**src/rtl/adv_pkg.sv**
```systemverilog
// Shared types and constants for the adventure-game move driver.
// The room vector is one-hot: bit i marks room s<i>.
package adv_pkg;

  typedef enum logic [2:0] {
    IDLE   = 3'd0,
    CHORD  = 3'd1,
    DRIVE  = 3'd2,
    WAIT   = 3'd3,
    LOCKED = 3'd4
  } move_state_t;

  localparam int DIR_N = 0;
  localparam int DIR_S = 1;
  localparam int DIR_E = 2;
  localparam int DIR_W = 3;

  localparam int ROOM_W     = 7;
  localparam int ROOM_CAVE  = 0;
  localparam int ROOM_S1    = 1;
  localparam int ROOM_S2    = 2;
  localparam int ROOM_S3    = 3;
  localparam int ROOM_S4    = 4;
  localparam int ROOM_S5    = 5;
  localparam int ROOM_GRAVE = 6;

  // An all-zero room vector appears while the game moves between rooms; it never counts.
  function automatic logic room_changed(input logic [ROOM_W-1:0] now_room,
                                        input logic [ROOM_W-1:0] snap_room);
    return (now_room != snap_room) && (now_room != {ROOM_W{1'b0}});
  endfunction

endpackage

```
**src/rtl/adv_move_driver_if.sv**
```systemverilog
// Player-side bundle between buttons/game and the move driver.
// master = the driver; slave = the game/button side.
interface adv_move_driver_if;
  import adv_pkg::*;

  logic              btn_n;
  logic              btn_s;
  logic              btn_e;
  logic              btn_w;
  logic [ROOM_W-1:0] room;
  logic              win;
  logic              dead;
  logic              dir_n;
  logic              dir_s;
  logic              dir_e;
  logic              dir_w;
  logic              busy;
  logic              move_ok;
  logic              move_blocked;
  logic [7:0]        moves;
  logic              locked;

  modport master (
    input  btn_n, btn_s, btn_e, btn_w, room, win, dead,
    output dir_n, dir_s, dir_e, dir_w, busy, move_ok, move_blocked, moves, locked
  );

  modport slave (
    output btn_n, btn_s, btn_e, btn_w, room, win, dead,
    input  dir_n, dir_s, dir_e, dir_w, busy, move_ok, move_blocked, moves, locked
  );

endinterface

```
**src/rtl/btn_debounce.sv**
```systemverilog
// Two-flop synchronizer and counting debouncer for one raw button.
// press is a one-cycle pulse in the first cycle the debounced level reads high.
module btn_debounce #(
  parameter int DEBOUNCE_CYCLES = 4
) (
  input  logic clk,
  input  logic rst,
  input  logic btn,
  output logic press
);

  localparam int CW = (DEBOUNCE_CYCLES > 1) ? $clog2(DEBOUNCE_CYCLES) : 1;

  logic          sync1_r;
  logic          sync2_r;
  logic          level_r;
  logic          press_r;
  logic [CW-1:0] cnt_r;
  logic          flip_s;

  assign flip_s = (sync2_r != level_r) && (cnt_r == CW'(DEBOUNCE_CYCLES - 1));
  assign press  = press_r;

  // Synchronize, count consecutive mismatches, flip the level once the count completes.
  always_ff @(posedge clk) begin
    if (rst) begin
      sync1_r <= 1'b0;
      sync2_r <= 1'b0;
      level_r <= 1'b0;
      press_r <= 1'b0;
      cnt_r   <= {CW{1'b0}};
    end else begin
      sync1_r <= btn;
      sync2_r <= sync1_r;
      press_r <= flip_s & ~level_r;
      if (flip_s) begin
        level_r <= ~level_r;
        cnt_r   <= {CW{1'b0}};
      end else if (sync2_r != level_r) begin
        cnt_r   <= cnt_r + CW'(1);
      end else begin
        cnt_r   <= {CW{1'b0}};
      end
    end
  end

endmodule

```
**src/rtl/adv_move_driver.sv**
```systemverilog
// Turns debounced button chords into held direction commands for the room FSM,
// reports ok/blocked per command and locks out input after a win or death.
module adv_move_driver
  import adv_pkg::*;
#(
  parameter int DEBOUNCE_CYCLES = 4,
  parameter int CHORD_CYCLES    = 8,
  parameter int TIMEOUT_CYCLES  = 16
) (
  input logic                  clk,
  input logic                  rst,
  adv_move_driver_if.master    bus
);

  localparam int CCW = (CHORD_CYCLES > 1) ? $clog2(CHORD_CYCLES) : 1;
  localparam int TCW = $clog2(TIMEOUT_CYCLES);

  move_state_t       state_r, state_next;
  logic [3:0]        press_s;
  logic [3:0]        mask_r, mask_next;
  logic [3:0]        dir_r, dir_next;
  logic [CCW-1:0]    ccnt_r, ccnt_next;
  logic [TCW-1:0]    tcnt_r, tcnt_next;
  logic [ROOM_W-1:0] snap_r, snap_next;
  logic [7:0]        moves_r, moves_next;
  logic              ok_r, ok_next;
  logic              blk_r, blk_next;
  logic              busy_r, busy_next;
  logic              locked_r, locked_next;

  btn_debounce #(.DEBOUNCE_CYCLES(DEBOUNCE_CYCLES)) u_db_n (.clk(clk), .rst(rst), .btn(bus.btn_n), .press(press_s[DIR_N]));
  btn_debounce #(.DEBOUNCE_CYCLES(DEBOUNCE_CYCLES)) u_db_s (.clk(clk), .rst(rst), .btn(bus.btn_s), .press(press_s[DIR_S]));
  btn_debounce #(.DEBOUNCE_CYCLES(DEBOUNCE_CYCLES)) u_db_e (.clk(clk), .rst(rst), .btn(bus.btn_e), .press(press_s[DIR_E]));
  btn_debounce #(.DEBOUNCE_CYCLES(DEBOUNCE_CYCLES)) u_db_w (.clk(clk), .rst(rst), .btn(bus.btn_w), .press(press_s[DIR_W]));

  // Next state, command, counters and pulses; outputs are registered from these.
  always_comb begin
    state_next = state_r;
    mask_next  = mask_r;
    dir_next   = dir_r;
    ccnt_next  = ccnt_r;
    tcnt_next  = tcnt_r;
    snap_next  = snap_r;
    moves_next = moves_r;
    ok_next    = 1'b0;
    blk_next   = 1'b0;
    case (state_r)
      IDLE: begin
        if (bus.win || bus.dead) begin
          state_next = LOCKED;
        end else if (press_s != 4'b0000) begin
          mask_next  = press_s;
          ccnt_next  = {CCW{1'b0}};
          state_next = CHORD;
        end else begin
          state_next = IDLE;
        end
      end
      CHORD: begin
        mask_next = mask_r | press_s;
        if (ccnt_r == CCW'(CHORD_CYCLES - 1)) begin
          state_next = DRIVE;
        end else begin
          ccnt_next  = ccnt_r + CCW'(1);
        end
      end
      DRIVE: begin
        dir_next   = mask_r;
        snap_next  = bus.room;
        tcnt_next  = {TCW{1'b0}};
        state_next = WAIT;
      end
      WAIT: begin
        // A room change in the timeout cycle still counts as success.
        if (room_changed(bus.room, snap_r)) begin
          dir_next   = 4'b0000;
          ok_next    = 1'b1;
          moves_next = (moves_r == 8'd255) ? moves_r : moves_r + 8'd1;
          state_next = (bus.win || bus.dead) ? LOCKED : IDLE;
        end else if (tcnt_r == TCW'(TIMEOUT_CYCLES - 1)) begin
          dir_next   = 4'b0000;
          blk_next   = 1'b1;
          state_next = IDLE;
        end else begin
          tcnt_next  = tcnt_r + TCW'(1);
        end
      end
      LOCKED: begin
        dir_next   = 4'b0000;
        state_next = LOCKED;
      end
      default: begin
        dir_next   = 4'b0000;
        state_next = IDLE;
      end
    endcase
    busy_next   = (state_next == CHORD) || (state_next == DRIVE) || (state_next == WAIT);
    locked_next = (state_next == LOCKED);
  end

  // State and registered outputs.
  always_ff @(posedge clk) begin
    if (rst) begin
      state_r  <= IDLE;
      mask_r   <= 4'b0000;
      dir_r    <= 4'b0000;
      ccnt_r   <= {CCW{1'b0}};
      tcnt_r   <= {TCW{1'b0}};
      snap_r   <= {ROOM_W{1'b0}};
      moves_r  <= 8'd0;
      ok_r     <= 1'b0;
      blk_r    <= 1'b0;
      busy_r   <= 1'b0;
      locked_r <= 1'b0;
    end else begin
      state_r  <= state_next;
      mask_r   <= mask_next;
      dir_r    <= dir_next;
      ccnt_r   <= ccnt_next;
      tcnt_r   <= tcnt_next;
      snap_r   <= snap_next;
      moves_r  <= moves_next;
      ok_r     <= ok_next;
      blk_r    <= blk_next;
      busy_r   <= busy_next;
      locked_r <= locked_next;
    end
  end

  assign bus.dir_n        = dir_r[DIR_N];
  assign bus.dir_s        = dir_r[DIR_S];
  assign bus.dir_e        = dir_r[DIR_E];
  assign bus.dir_w        = dir_r[DIR_W];
  assign bus.busy         = busy_r;
  assign bus.move_ok      = ok_r;
  assign bus.move_blocked = blk_r;
  assign bus.moves        = moves_r;
  assign bus.locked       = locked_r;

endmodule
```
**src/flat_wrapper.sv**
```systemverilog
// flat-port wrapper written by rule: the top's interface ports become plain ports
module adv_move_driver_flat import adv_pkg::*;
#(
  parameter int DEBOUNCE_CYCLES = 4,
  parameter int CHORD_CYCLES    = 8,
  parameter int TIMEOUT_CYCLES  = 16
)
  (clk, rst, bus_btn_n, bus_btn_s, bus_btn_e, bus_btn_w, bus_room, bus_win, bus_dead, bus_dir_n, bus_dir_s, bus_dir_e, bus_dir_w, bus_busy, bus_move_ok, bus_move_blocked, bus_moves, bus_locked);
  adv_move_driver_if bus_i ();
  input logic clk;
  input logic rst;
  input wire logic [$bits(bus_i.btn_n)-1:0] bus_btn_n;
  input wire logic [$bits(bus_i.btn_s)-1:0] bus_btn_s;
  input wire logic [$bits(bus_i.btn_e)-1:0] bus_btn_e;
  input wire logic [$bits(bus_i.btn_w)-1:0] bus_btn_w;
  input wire logic [$bits(bus_i.room)-1:0] bus_room;
  input wire logic [$bits(bus_i.win)-1:0] bus_win;
  input wire logic [$bits(bus_i.dead)-1:0] bus_dead;
  output wire logic [$bits(bus_i.dir_n)-1:0] bus_dir_n;
  output wire logic [$bits(bus_i.dir_s)-1:0] bus_dir_s;
  output wire logic [$bits(bus_i.dir_e)-1:0] bus_dir_e;
  output wire logic [$bits(bus_i.dir_w)-1:0] bus_dir_w;
  output wire logic [$bits(bus_i.busy)-1:0] bus_busy;
  output wire logic [$bits(bus_i.move_ok)-1:0] bus_move_ok;
  output wire logic [$bits(bus_i.move_blocked)-1:0] bus_move_blocked;
  output wire logic [$bits(bus_i.moves)-1:0] bus_moves;
  output wire logic [$bits(bus_i.locked)-1:0] bus_locked;
  assign bus_i.btn_n = bus_btn_n;
  assign bus_i.btn_s = bus_btn_s;
  assign bus_i.btn_e = bus_btn_e;
  assign bus_i.btn_w = bus_btn_w;
  assign bus_i.room = bus_room;
  assign bus_i.win = bus_win;
  assign bus_i.dead = bus_dead;
  assign bus_dir_n = bus_i.dir_n;
  assign bus_dir_s = bus_i.dir_s;
  assign bus_dir_e = bus_i.dir_e;
  assign bus_dir_w = bus_i.dir_w;
  assign bus_busy = bus_i.busy;
  assign bus_move_ok = bus_i.move_ok;
  assign bus_move_blocked = bus_i.move_blocked;
  assign bus_moves = bus_i.moves;
  assign bus_locked = bus_i.locked;
  adv_move_driver #(.DEBOUNCE_CYCLES(DEBOUNCE_CYCLES), .CHORD_CYCLES(CHORD_CYCLES), .TIMEOUT_CYCLES(TIMEOUT_CYCLES)) u_core (.clk(clk), .rst(rst), .bus(bus_i));
endmodule
```
**config.mk**
```make
export PLATFORM = ihp-sg13g2
export DESIGN_NAME = adv_move_driver_flat
export DESIGN_NICKNAME = d
export VERILOG_FILES = /design/src/rtl/adv_pkg.sv /design/src/rtl/adv_move_driver_if.sv /design/src/rtl/btn_debounce.sv /design/src/rtl/adv_move_driver.sv /design/src/flat_wrapper.sv
export SDC_FILE = /design/constraint.sdc
export NUM_CORES = 1
export LEC_CHECK = 0
export ABC_AREA = 1
export BUFFER_PORTS_ARGS = -buffer_cell sg13g2_buf_2
export CAP_MARGIN = 25
export CORE_UTILIZATION = 59
export CTS_BUF_LIST = sg13g2_buf_4 sg13g2_buf_8
export CTS_CLUSTER_SIZE = 8
export DETAILED_ROUTE_END_ITERATION = 10
export PLACE_DENSITY = 0.88
export SETUP_SLACK_MARGIN = 0.15
export SYNTH_ARGS = -nofsm -noshare
export SYNTH_HDL_FRONTEND = slang
export SYNTH_SLANG_ARGS = --single-unit
export TNS_END_PERCENT = 5
```
**constraint.sdc**
```tcl
create_clock -name clk -period 1.4 [get_ports clk]
set_clock_uncertainty 0.2 [all_clocks]
set_input_delay 0.14 -clock clk [delete_from_list [all_inputs] [get_ports clk]]
set_output_delay 0.14 -clock clk [all_outputs]
set_load 0.005 [all_outputs]
```
**ihp-sg13g2_excerpts/config.mk**
```make
# From ihp-sg13g2/config.mk (excerpt)
# A value set with ?= is a default, which the design's own settings replace.
export DONT_USE_CELLS += \
sg13g2_lgcp_1 \
sg13g2_sighold \
sg13g2_slgcp_1 \
sg13g2_dfrbp_2
export IO_PLACER_V ?= Metal2
export IO_PLACER_H ?= Metal3
export CORE_MARGIN ?= 17.5
export PLACE_DENSITY ?= 0.65
export MIN_ROUTING_LAYER    ?= Metal2
export MAX_ROUTING_LAYER    ?= Metal5
```
**ihp-sg13g2_excerpts/tech.lef**
```lef
# From ihp-sg13g2/lef/sg13g2_tech.lef (excerpt)
LAYER Metal1
  TYPE ROUTING ;
  DIRECTION HORIZONTAL ;
  PITCH 0.42 ;
  WIDTH 0.16 ;
END Metal1
LAYER Metal2
  TYPE ROUTING ;
  DIRECTION VERTICAL ;
  PITCH 0.48 ;
  WIDTH 0.20 ;
END Metal2
LAYER Metal3
  TYPE ROUTING ;
  DIRECTION HORIZONTAL ;
  PITCH 0.42 ;
  WIDTH 0.20 ;
END Metal3
LAYER Metal4
  TYPE ROUTING ;
  DIRECTION VERTICAL ;
  PITCH 0.48 ;
  WIDTH 0.20 ;
END Metal4
LAYER Metal5
  TYPE ROUTING ;
  DIRECTION HORIZONTAL ;
  PITCH 0.42 ;
  WIDTH 0.20 ;
END Metal5
# From ihp-sg13g2/lef/sg13g2_stdcell.lef (excerpt)
SITE CoreSite
  CLASS CORE ;
  SIZE 0.48 BY 3.78 ;
END CoreSite
```
**ihp-sg13g2_excerpts/setRC.tcl**
```tcl
# From ihp-sg13g2/setRC.tcl (excerpt)
# Resistance in kohm and capacitance in pF, per um of wire. Final timing uses extracted values instead.
set_layer_rc -layer Metal2 -resistance 2.53519E-03 -capacitance 1.69121E-04
set_layer_rc -layer Metal3 -resistance 1.54329E-03 -capacitance 1.82832E-04
set_layer_rc -layer Metal4 -resistance 6.31424E-04 -capacitance 1.66454E-04
set_layer_rc -layer Metal5 -resistance 6.84051E-04 -capacitance 8.57431E-05
set_wire_rc -signal -resistance 2.07259E-03 -capacitance 1.73072E-04
set_wire_rc -clock -resistance 2.48603E-03 -capacitance 1.44812E-04
```
**ihp-sg13g2_excerpts/cells.lib**
```liberty
/* Parts of the Liberty data used for synthesis and timing (excerpt, values as in the source). It
   holds, for a selection of cell families, the type with the most total area after synthesis. Some
   cells of the worst setup path after synthesis are included. Delay tables are given for some arcs
   of that path. Further tables are examples, with their first few index points only. Everything
   else is left out. */
/* ihp-sg13g2/lib/sg13g2_stdcell_typ_1p20V_25C.lib */
library (sg13g2_stdcell_typ_1p20V_25C) {
  delay_model : table_lookup;
  capacitive_load_unit (1,pf);
  leakage_power_unit : "1pW";
  time_unit : "1ns";
  voltage_unit : "1V";
  nom_temperature : 25;
  nom_voltage : 1.2;
  operating_conditions (sg13g2_stdcell_typ_1p20V_25C) {
    process : 1;
    temperature : 25;
    voltage : 1.2;
  }
  power_lut_template (POWER_7x7ds1) {
    variable_1 : input_transition_time;
    variable_2 : total_output_net_capacitance;
  }
  lu_table_template (TIMING_DELAY_7x7ds1) {
    variable_1 : input_net_transition;
    variable_2 : total_output_net_capacitance;
  }
  power_lut_template (passive_POWER_7x1ds1) {
    variable_1 : input_transition_time;
  }
  cell (sg13g2_a21oi_1) {
    area : 9.072;
    cell_leakage_power : 114.477;
    pin (Y) {
      direction : "output";
      function : "!((A1*A2)+B1)";
    }
    pin (A1) {
      direction : "input";
      capacitance : 0.00301392;
    }
    pin (A2) {
      direction : "input";
      capacitance : 0.00304949;
    }
    pin (B1) {
      direction : "input";
      capacitance : 0.00287829;
    }
  }
  cell (sg13g2_dfrbpq_1) {
    area : 48.9888;
    cell_leakage_power : 510.516;
    pin (Q) {
      direction : "output";
      function : "IQ";
      timing () {
        related_pin : "CLK";
        timing_sense : non_unate;
        timing_type : rising_edge;
        cell_rise (TIMING_DELAY_7x7ds1) {
          index_1 ("0.0186, 0.0966, 0.174, 0.3294, 0.6408, 1.263, 2.5074");
          index_2 ("0.001, 0.0234, 0.039, 0.0648, 0.108, 0.18, 0.3");
          values ( \
            "0.156312, 0.221556, 0.264872, 0.336742, 0.456284, 0.655461, 0.98727", \
            "0.193883, 0.259702, 0.303134, 0.374646, 0.494267, 0.693571, 1.02603", \
            "0.219552, 0.28525, 0.328671, 0.400172, 0.519756, 0.718981, 1.05283", \
            "0.258003, 0.323679, 0.367198, 0.438686, 0.558207, 0.75734, 1.0894", \
            "0.313349, 0.378983, 0.422406, 0.494019, 0.613563, 0.812697, 1.14462", \
            "0.389671, 0.455303, 0.498808, 0.570266, 0.689911, 0.889149, 1.22102", \
            "0.492522, 0.55849, 0.601935, 0.673454, 0.793027, 0.992345, 1.32417" \
          );
        }
      }
    }
    pin (CLK) {
      direction : "input";
      capacitance : 0.00276968;
      internal_power () {
        rise_power (passive_POWER_7x1ds1) {
          index_1 ("0.0186, 0.0966, 0.174");
          values ( \
            "0.0110468, 0.0106605, 0.0106869" \
          );
        }
      }
    }
    pin (D) {
      direction : "input";
      capacitance : 0.00141962;
    }
    pin (RESET_B) {
      direction : "input";
      capacitance : 0.00508666;
    }
    ff (IQ,IQN) {
      clear : "RESET_B'";
      clocked_on : "CLK";
      next_state : "D";
    }
  }
  cell (sg13g2_nand2_1) {
    area : 7.2576;
    cell_leakage_power : 81.2456;
    pin (Y) {
      direction : "output";
      function : "!(A*B)";
      timing () {
        related_pin : "A";
        timing_sense : negative_unate;
        timing_type : combinational;
        cell_rise (TIMING_DELAY_7x7ds1) {
          index_1 ("0.0186, 0.0966, 0.174, 0.3294, 0.6408, 1.263, 2.5074");
          index_2 ("0.001, 0.0234, 0.039, 0.0648, 0.108, 0.18, 0.3");
          values ( \
            "0.022718, 0.0868603, 0.130096, 0.20142, 0.320847, 0.520133, 0.85146", \
            "0.0437056, 0.129513, 0.174291, 0.246105, 0.365471, 0.565524, 0.89649", \
            "0.0541793, 0.163308, 0.213434, 0.287968, 0.407899, 0.606988, 0.938816", \
            "0.0673349, 0.215685, 0.278617, 0.36541, 0.493274, 0.695091, 1.0268", \
            "0.0822709, 0.29173, 0.37664, 0.49014, 0.644312, 0.865312, 1.20561", \
            "0.0964593, 0.388683, 0.511224, 0.665425, 0.871485, 1.1448, 1.53076", \
            "0.10454, 0.507495, 0.681373, 0.905076, 1.19194, 1.56387, 2.05647" \
          );
        }
      }
      internal_power () {
        related_pin : "B";
        rise_power (POWER_7x7ds1) {
          index_1 ("0.0186, 0.0966, 0.174");
          index_2 ("0.001, 0.0234, 0.039");
          values ( \
            "0.00191815, 0.00206323, 0.00203896", \
            "0.00176814, 0.00192937, 0.00193448", \
            "0.00188254, 0.00186873, 0.00190522" \
          );
        }
      }
    }
    pin (A) {
      direction : "input";
      capacitance : 0.00288593;
    }
    pin (B) {
      direction : "input";
      capacitance : 0.00297812;
    }
  }
  cell (sg13g2_nor2_1) {
    area : 7.2576;
    cell_leakage_power : 82.9235;
    pin (Y) {
      direction : "output";
      function : "!(A+B)";
    }
    pin (A) {
      direction : "input";
      capacitance : 0.00304068;
    }
    pin (B) {
      direction : "input";
      capacitance : 0.00291906;
    }
  }
  cell (sg13g2_nor2b_2) {
    area : 12.7008;
    pin (Y) {
      direction : "output";
      function : "!(A+!B_N)";
      timing () {
        related_pin : "A";
        timing_sense : negative_unate;
        timing_type : combinational;
        cell_rise (TIMING_DELAY_7x7ds1) {
          index_1 ("0.0186, 0.0966, 0.174, 0.3294, 0.6408, 1.263, 2.5074");
          index_2 ("0.001, 0.0468, 0.078, 0.1296, 0.216, 0.36, 0.6");
          values ( \
            "0.0307219, 0.166918, 0.257092, 0.405377, 0.653767, 1.06762, 1.75655", \
            "0.0513053, 0.202243, 0.292557, 0.441398, 0.690123, 1.10406, 1.79484", \
            "0.0617032, 0.235822, 0.327424, 0.476224, 0.724669, 1.13937, 1.82792", \
            "0.0761514, 0.293664, 0.394833, 0.548381, 0.797729, 1.21153, 1.90119", \
            "0.0947806, 0.380969, 0.505954, 0.681406, 0.944173, 1.36145, 2.05083", \
            "0.118572, 0.500238, 0.662401, 0.883606, 1.19224, 1.64553, 2.34493", \
            "0.148311, 0.654464, 0.874507, 1.16672, 1.56439, 2.11179, 2.89584" \
          );
        }
      }
    }
    pin (A) {
      direction : "input";
      capacitance : 0.00567165;
    }
    pin (B_N) {
      direction : "input";
      capacitance : 0.00268047;
    }
  }
}
```
---- Word-level counts from Yosys, hierarchy flattened ----
Index checks and enable logic that the tools add are counted.
storage, ports and cells
  register bits ........................... 61
  input bits .............................. 15
  word-level logic and storage cells ...... 127
cells by class
  $add $sub $neg .......................... 7
  equality and inequality tests ........... 26
  muxes and demuxes ....................... 22
  bitwise logic cells ..................... 16
  reductions and logical operators ........ 25
operators with widths
  operator             count
  $mux 3               8
  $mux 4               6
  $pmux 4 s2           2
  $pmux 3 s5           1
  $reduce_or 3->1      5
  $eq 3x2->1 const B   4
  $pmux 4 s3           1
  $not 1->1            11
  $eq 3x3->1 const B   3
  $reduce_and 3->1     3
  $add 2x1->2 const B  4
  $add 8x1->8 const B  1
  $eq 2x2->1 const B   4
  $eq 8x8->1 const B   1
  $ne 2x2->1 const B   4
  $ne 7x7->1           1
  $reduce_bool 7->1    1
  $eq 3x1->1 const B   2
  $pmux 3 s2           1
  $logic_and 1x1->1    5
  $add 4x1->4 const B  1
  $and 1x1->1          4
  $eq 4x4->1 const B   1
  $ne 1x1->1           4
  12 further kinds     18

---- Depth between registers and ports, before layout ----
  word-level depth ........................ 7
  mapped depth ............................ 10
  mapped depth without buffers ............ 10

---- Modules after synthesis ----
A second synthesis with hierarchy kept.
second synthesis, totals
  cell total of the unflattened synthesis .. 323
  area, all modules ....................... 5178.3 um^2
modules (own cells, without submodules)
  module                             times used  cells each  area each (um^2)  sequential area each (um^2)
  adv_move_driver                    1           240         3452.8            1763.6
  btn_debounce at u_core.u_db_e ...  3           20          422.8             293.9
  btn_debounce at u_core.u_db_s      1           23          457.2             293.9

---- Worst setup path before layout ----
No wires, ideal clock.
  kind .................................... register to register
  from .................................... register u_core.moves_r[0], in the netlist u_core.bus.moves[0]
  to ...................................... register u_core.moves_r[4], in the netlist u_core.bus.moves[4]
  setup time .............................. 119 ps
  arrival time ............................ 945 ps
  setup slack ............................. 136 ps
  stages on the path, launching flop included .. 11
  buffers on the path ..................... 0
  cells stage by stage .................... dfrbpq_1 -> nand2_2 -> nor2b_2 -> nand2_2 -> nor2b_2 -> nand2_2 -> nor3_2 -> nor2_2 -> nand2_1 -> nand2_1 -> nor2_2
on the way
  longest elaborated chain between the ends .. 3
  elaborated cells between the ends (all ways) .. 4
  those cells by class .................... 1 x add/sub; 1 x eq/ne; 1 x bitwise; 1 x reduce/logical
ends and longest elaborated chain
  what                                                 RTL line                RTL
  from (decl)                                          adv_move_driver.sv:25   logic [7:0] moves_r, moves_next;
  from (signal assigned)                               adv_move_driver.sv:122  moves_r <= moves_next;
  branches (longest 3 deep; another with $add 8x1->8)  n/a
Parallel ways; which one is timed is not known.
A chain may end at the register's enable or synchronous reset.

---- Worst setup path after layout ----
  from .................................... register u_core.state_r[1]
  to ...................................... register u_core.ccnt_r[1]
on the way
  longest elaborated chain between the ends .. 3
  elaborated cells between the ends (all ways) .. 8
  those cells by class .................... 4 x eq/ne; 1 x mux; 3 x reduce/logical
ends and longest elaborated chain
  what                                                RTL line                RTL
  from (decl)                                         adv_move_driver.sv:18   move_state_t state_r, state_next;
  from (signal assigned)                              adv_move_driver.sv:116  state_r <= state_next;
  $eq 3x1->1 or $logic_not 3->1 (tied branches)       adv_move_driver.sv:47   case (state_r)
  $ne 2x2->1 (no line), or another cell as far along  n/a
  $reduce_and 4->1 (no line)                          n/a
  to (signal assigned)                                adv_move_driver.sv:107  ccnt_r <= {CCW{1'b0}};
  to (signal assigned)                                adv_move_driver.sv:119  ccnt_r <= ccnt_next;
  to (decl)                                           adv_move_driver.sv:22   logic [CCW-1:0] ccnt_r, ccnt_next;
Several ways; a longest one is shown, not always the timed one.

---- The excerpt's cells in the synthesized netlist ----
cells by type
  cell                           count  total area (um^2)
  dfrbpq_1                       60     2939.3
  nand2_1                        52     377.4
  nor2_1                         47     341.1
  a21oi_1                        24     217.7
  nor2b_2                        2      25.4
  types not in the excerpt (23)  115    1074.0
  total                          300    4974.9

---- Cell delays on the worst setup path before layout ----
No wires, ideal clock.
launch
  kind .................................... register to register
  clock arrival at the launching flip-flop .. 0.0000 ns
arcs
  cell      arc     edge in and out  input slew (ns)  fanout  load (pF)  arc delay (ns)
  dfrbpq_1  CLK->Q  rise->rise       0.0000           5       0.0224     0.2097
  nand2_2   A->Y    rise->fall       0.0995           2       0.0086     0.0693
  nor2b_2   A->Y    fall->rise       0.0517           3       0.0117     0.0727
  nand2_2   A->Y    rise->fall       0.0709           3       0.0107     0.0661
  nor2b_2   A->Y    fall->rise       0.0526           3       0.0117     0.0730
  nand2_2   A->Y    rise->fall       0.0711           3       0.0111     0.0670
  nor3_2    C->Y    fall->rise       0.0535           5       0.0178     0.1338
  nor2_2    A->Y    rise->fall       0.1492           8       0.0254     0.1142
  nand2_1   A->Y    fall->rise       0.0776           1       0.0029     0.0455
  nand2_1   A->Y    rise->fall       0.0346           1       0.0055     0.0543
  nor2_2    B->Y    fall->rise       0.0459           1       0.0014     0.0396
at the end point
  arrival time ............................ 0.9452 ns
  data required time ...................... 1.0812 ns
  setup slack ............................. 0.1361 ns

==> impl_metrics.env <==
export IMPL_run_status="complete, but fails checks"
export IMPL_violations="max-fanout violations, negative setup slack"
export IMPL_ys_warn_count=1
export IMPL_antennaDiodeCount=0
export IMPL_worst_setup_path_type="flip-flop to flip-flop"
export IMPL_wire_length_of_the_first_global_routing_pass_mm=13.9
export IMPL_drtIter0Drc=163
export IMPL_drive_gt1_frac=0.193
export IMPL_maximum_number_of_buffers_from_clock_root_to_sink=2
export IMPL_syn_area_cell_sq_um=16.6
export IMPL_post_route_drc_count=0
export IMPL_cp_data_arrival_time_ps=1400
export IMPL_design_portCount=31
export IMPL_number_of_max_fanout_violations_in_the_final_report=1
export IMPL_leakagePower_nw=128
export IMPL_hold_class="input pin to flip-flop"
export IMPL_wl_per_cell_microns=21.2
export IMPL_maxCapViolations=0
export IMPL_wl_mm=9.74
export IMPL_fmax_ghz=0.714
export IMPL_cts_root_buf="sg13g2_buf_4"
export IMPL_cts_reportedPaths_clkPinSlew_ps=30
export IMPL_grt_start_max_net_pins=17
export IMPL_clock_sinks=60
export IMPL_largest_fanout_on_the_critical_path=5
export IMPL_timing_max_slew_rel_slack=0.913
export IMPL_timing_final_setup_violations=1
export IMPL_fill_cells=262
export IMPL_routedLengthmetal2_mm=5.61
export IMPL_post_dp_hpwl_mm=5.75
export IMPL_cts_htree_levels=4
export IMPL_rows=23
export IMPL_synthesis_area_sq_mm=0.00498
export IMPL_floorplan_initialDensity=0.627
export IMPL_worst_setup_path_start_kind="flip-flop"
export IMPL_syn_to_final_growth_pct=34.8
export IMPL_layout_setup_ws_ps=-0.475
export IMPL_via_count_of_the_first_global_routing_pass=2339
export IMPL_route_metal3_wl_mm=3.51
export IMPL_design_final_nets=473
export IMPL_synth_seq_cells=60
export IMPL_post_synth_inst_count=300
export IMPL_routability_congestion_estimate_from_global_placement=0.461
export IMPL_r2r_slack_ps=-0.5
export IMPL_synth_seq_area_share=0.591
export IMPL_worst_hold_slack_ps=30.4
export IMPL_final_max_slew_violation_count=0
export IMPL_metal4_length_microns=618
export IMPL_groute_usage_overall=0.0801
export IMPL_ys_types=28
export IMPL_rsz_0062_raised_after_global_routing="yes"
export IMPL_fp_dieH_microns=127
export IMPL_tritoncts_num_buffers=17
export IMPL_cts_tree="done"
export IMPL_antenna_violations_before_repair=0
export IMPL_final_critical_delay_including_setup_and_external_delays_ps=1400
export IMPL_dieArea_sq_mm=0.0161
export IMPL_detail_route_antenna_nets=0
export IMPL_post_place_ws_ps=13.3
export IMPL_floorplan_die_width_microns=127
export IMPL_worst_endpoint_required_ps=1400
export IMPL_fin_crit_sh=1.00
export IMPL_grt_overflow_total=0
export IMPL_placeableCoreArea_sq_mm=0.00793
export IMPL_endpoint_class_of_the_critical_path="flip-flop"
export IMPL_detailedRoute_firstPassIterationCount=4
export IMPL_max_slew_worst_pin_slew_ps=218
export IMPL_viasPerCell=5.40
export IMPL_max_vdd_ir_drop_mv=6.03
export IMPL_clock_latency_late_sink_ps=330
export IMPL_timing_hold_violations_final=0
export IMPL_cellPowerDensity_mw_per_mm2=570
export IMPL_route_vias_total=2485
export IMPL_num_tapcells=0
export IMPL_port_buffer_count=30
cell usage after synthesis (all sizes together):
cell type  count  share of area
a21o           3         0.0077
a21oi         24          0.044
a22oi          4         0.0087
and3           3         0.0077
and4           1         0.0029
buf            7          0.013
dfrbpq        60           0.59
inv           32          0.035
nand2         55          0.082
nand2b         4         0.0084
nand3          5         0.0091
nand4          1         0.0022
nor2          49          0.073
nor2b         13          0.025
nor3          11          0.024
nor4           2         0.0044
o21ai         11          0.020
or2            1         0.0018
or4            1         0.0029
tiehi          1         0.0015
xnor2          8          0.023
xor2           4          0.012
stage by stage:
| stage | power, mW | area, sq um | util | setup TNS, ps | cells |
|---|---|---|---|---|---|
| final | 3.83 | 6710 | 0.846 | -0.475 | 460 |
| after global routing | 3.93 | 6710 | 0.846 | -688 | 460 |
| after CTS | 3.82 | 6600 | 0.832 | 0 | 454 |
| after detailed placement | 2.45 | 5740 | 0.724 | 0 | 399 |
| after global placement | 2.45 | 5740 | 0.724 | 0 | 399 |
| after floorplan | 2.42 | 5410 | - | 0 | 359 |
power by group:
group / switching, mW / internal, mW
registers: 0.00690 / 2.34
clock network: 0.481 / 0.867
logic: 0.0727 / 0.0610
layer usage:
layer   global-route usage  vias to the layer above  share of wire
Metal4            0.000887                        0          0.063
Metal5                   0                        -              0
Metal2               0.224                     1098           0.58
Metal3               0.110                      123           0.36
Metal1                   -                     1264              -
flip-flops by register name (all words and copies together), names as in the netlist, 2 cells and up:
register / count
u_core.ccnt_r: 3
u_core.u_db_w.cnt_r: 2
u_core.snap_r: 7
u_core.u_db_e.cnt_r: 2
u_core.mask_r: 4
u_core.tcnt_r: 4
u_core.bus.moves: 8
u_core.u_db_s.cnt_r: 2
u_core.u_db_n.cnt_r: 2
u_core.state_r: 3
u_core.dir_r: 4
cells by family (layout without fill, tap and decap cells):
kind of cell / Yosys count / in the layout / synth area share
AO/OA/AOI/OAI: 42 / 42 / 0.0802
flip-flops: 60 / 60 / 0.591
other: 1 / 60 / 0.00146
AND/OR/NAND/NOR: 146 / 146 / 0.244
XOR/XNOR: 12 / 12 / 0.0350
buffers and inverters: 39 / 140 / 0.0481
timing repair:
action	CTS	global route
setup endpoints to repair	22	30
setup buffers	16	6
gates resized for setup	7	20
cloned	0	0
hold buffers	18	0
pin swaps	5	15
endpoints found under the hold margin	36	0
layout make-up:
| class | count | area [sq um] | share of cell area |
|---|---|---|---|
| Multi-Input combinational cell | 200 | 1840 | 0.275 |
| Sequential cell | 60 | 2950 | 0.440 |
| Inverter | 32 | 180 | 0.0268 |
| Timing Repair Buffer | 87 | 882 | 0.131 |
| Clock inverter | 4 | 21.8 | 0.00325 |
| Tie cell | 60 | 435 | 0.0649 |
| Clock buffer | 17 | 392 | 0.0584 |
layout by cell type, fill, tap and decap left out, types with 4 or more instances in the layout:
cell type and count:
sg13g2_a21oi_1 24, sg13g2_a22oi_1 4, sg13g2_buf_1 32, sg13g2_buf_2 35, sg13g2_buf_8 17, sg13g2_dfrbpq_1 52, sg13g2_dfrbpq_2 8, sg13g2_dlygate4sd3_1 18
sg13g2_inv_1 35, sg13g2_nand2_1 41, sg13g2_nand2_2 14, sg13g2_nand3_1 5, sg13g2_nor2_1 43, sg13g2_nor2_2 6, sg13g2_nor2b_1 11, sg13g2_nor3_1 8
sg13g2_o21ai_1 11, sg13g2_tiehi 60, sg13g2_xnor2_1 8, sg13g2_xor2_1 4
worst max-delay path, stage by stage (launching register included):
cell,delay [ps]
sg13g2_dfrbpq_1,180
sg13g2_inv_1,130
sg13g2_nand2_1,160
sg13g2_nor2_1,160
sg13g2_inv_1,70
sg13g2_a21oi_1,90
sg13g2_nand2b_1,110
sg13g2_a21oi_1,70
sg13g2_nor3_1,100
path summary, 6_finish.rpt:
| kind | start | cells past startpoint | to |
|---|---|---|---|
| max | u_core.state_r[1] | 8 | u_core.ccnt_r[1] |
| min | bus_win | 6 | u_core.ccnt_r[2] |
| max reg2reg | u_core.state_r[1] | 8 | u_core.ccnt_r[1] |
| min reg2reg | u_core.u_db_e.sync1_r | 1 | u_core.u_db_e.sync2_r |
No activity file was read; power rests on OpenSTA's default activity.
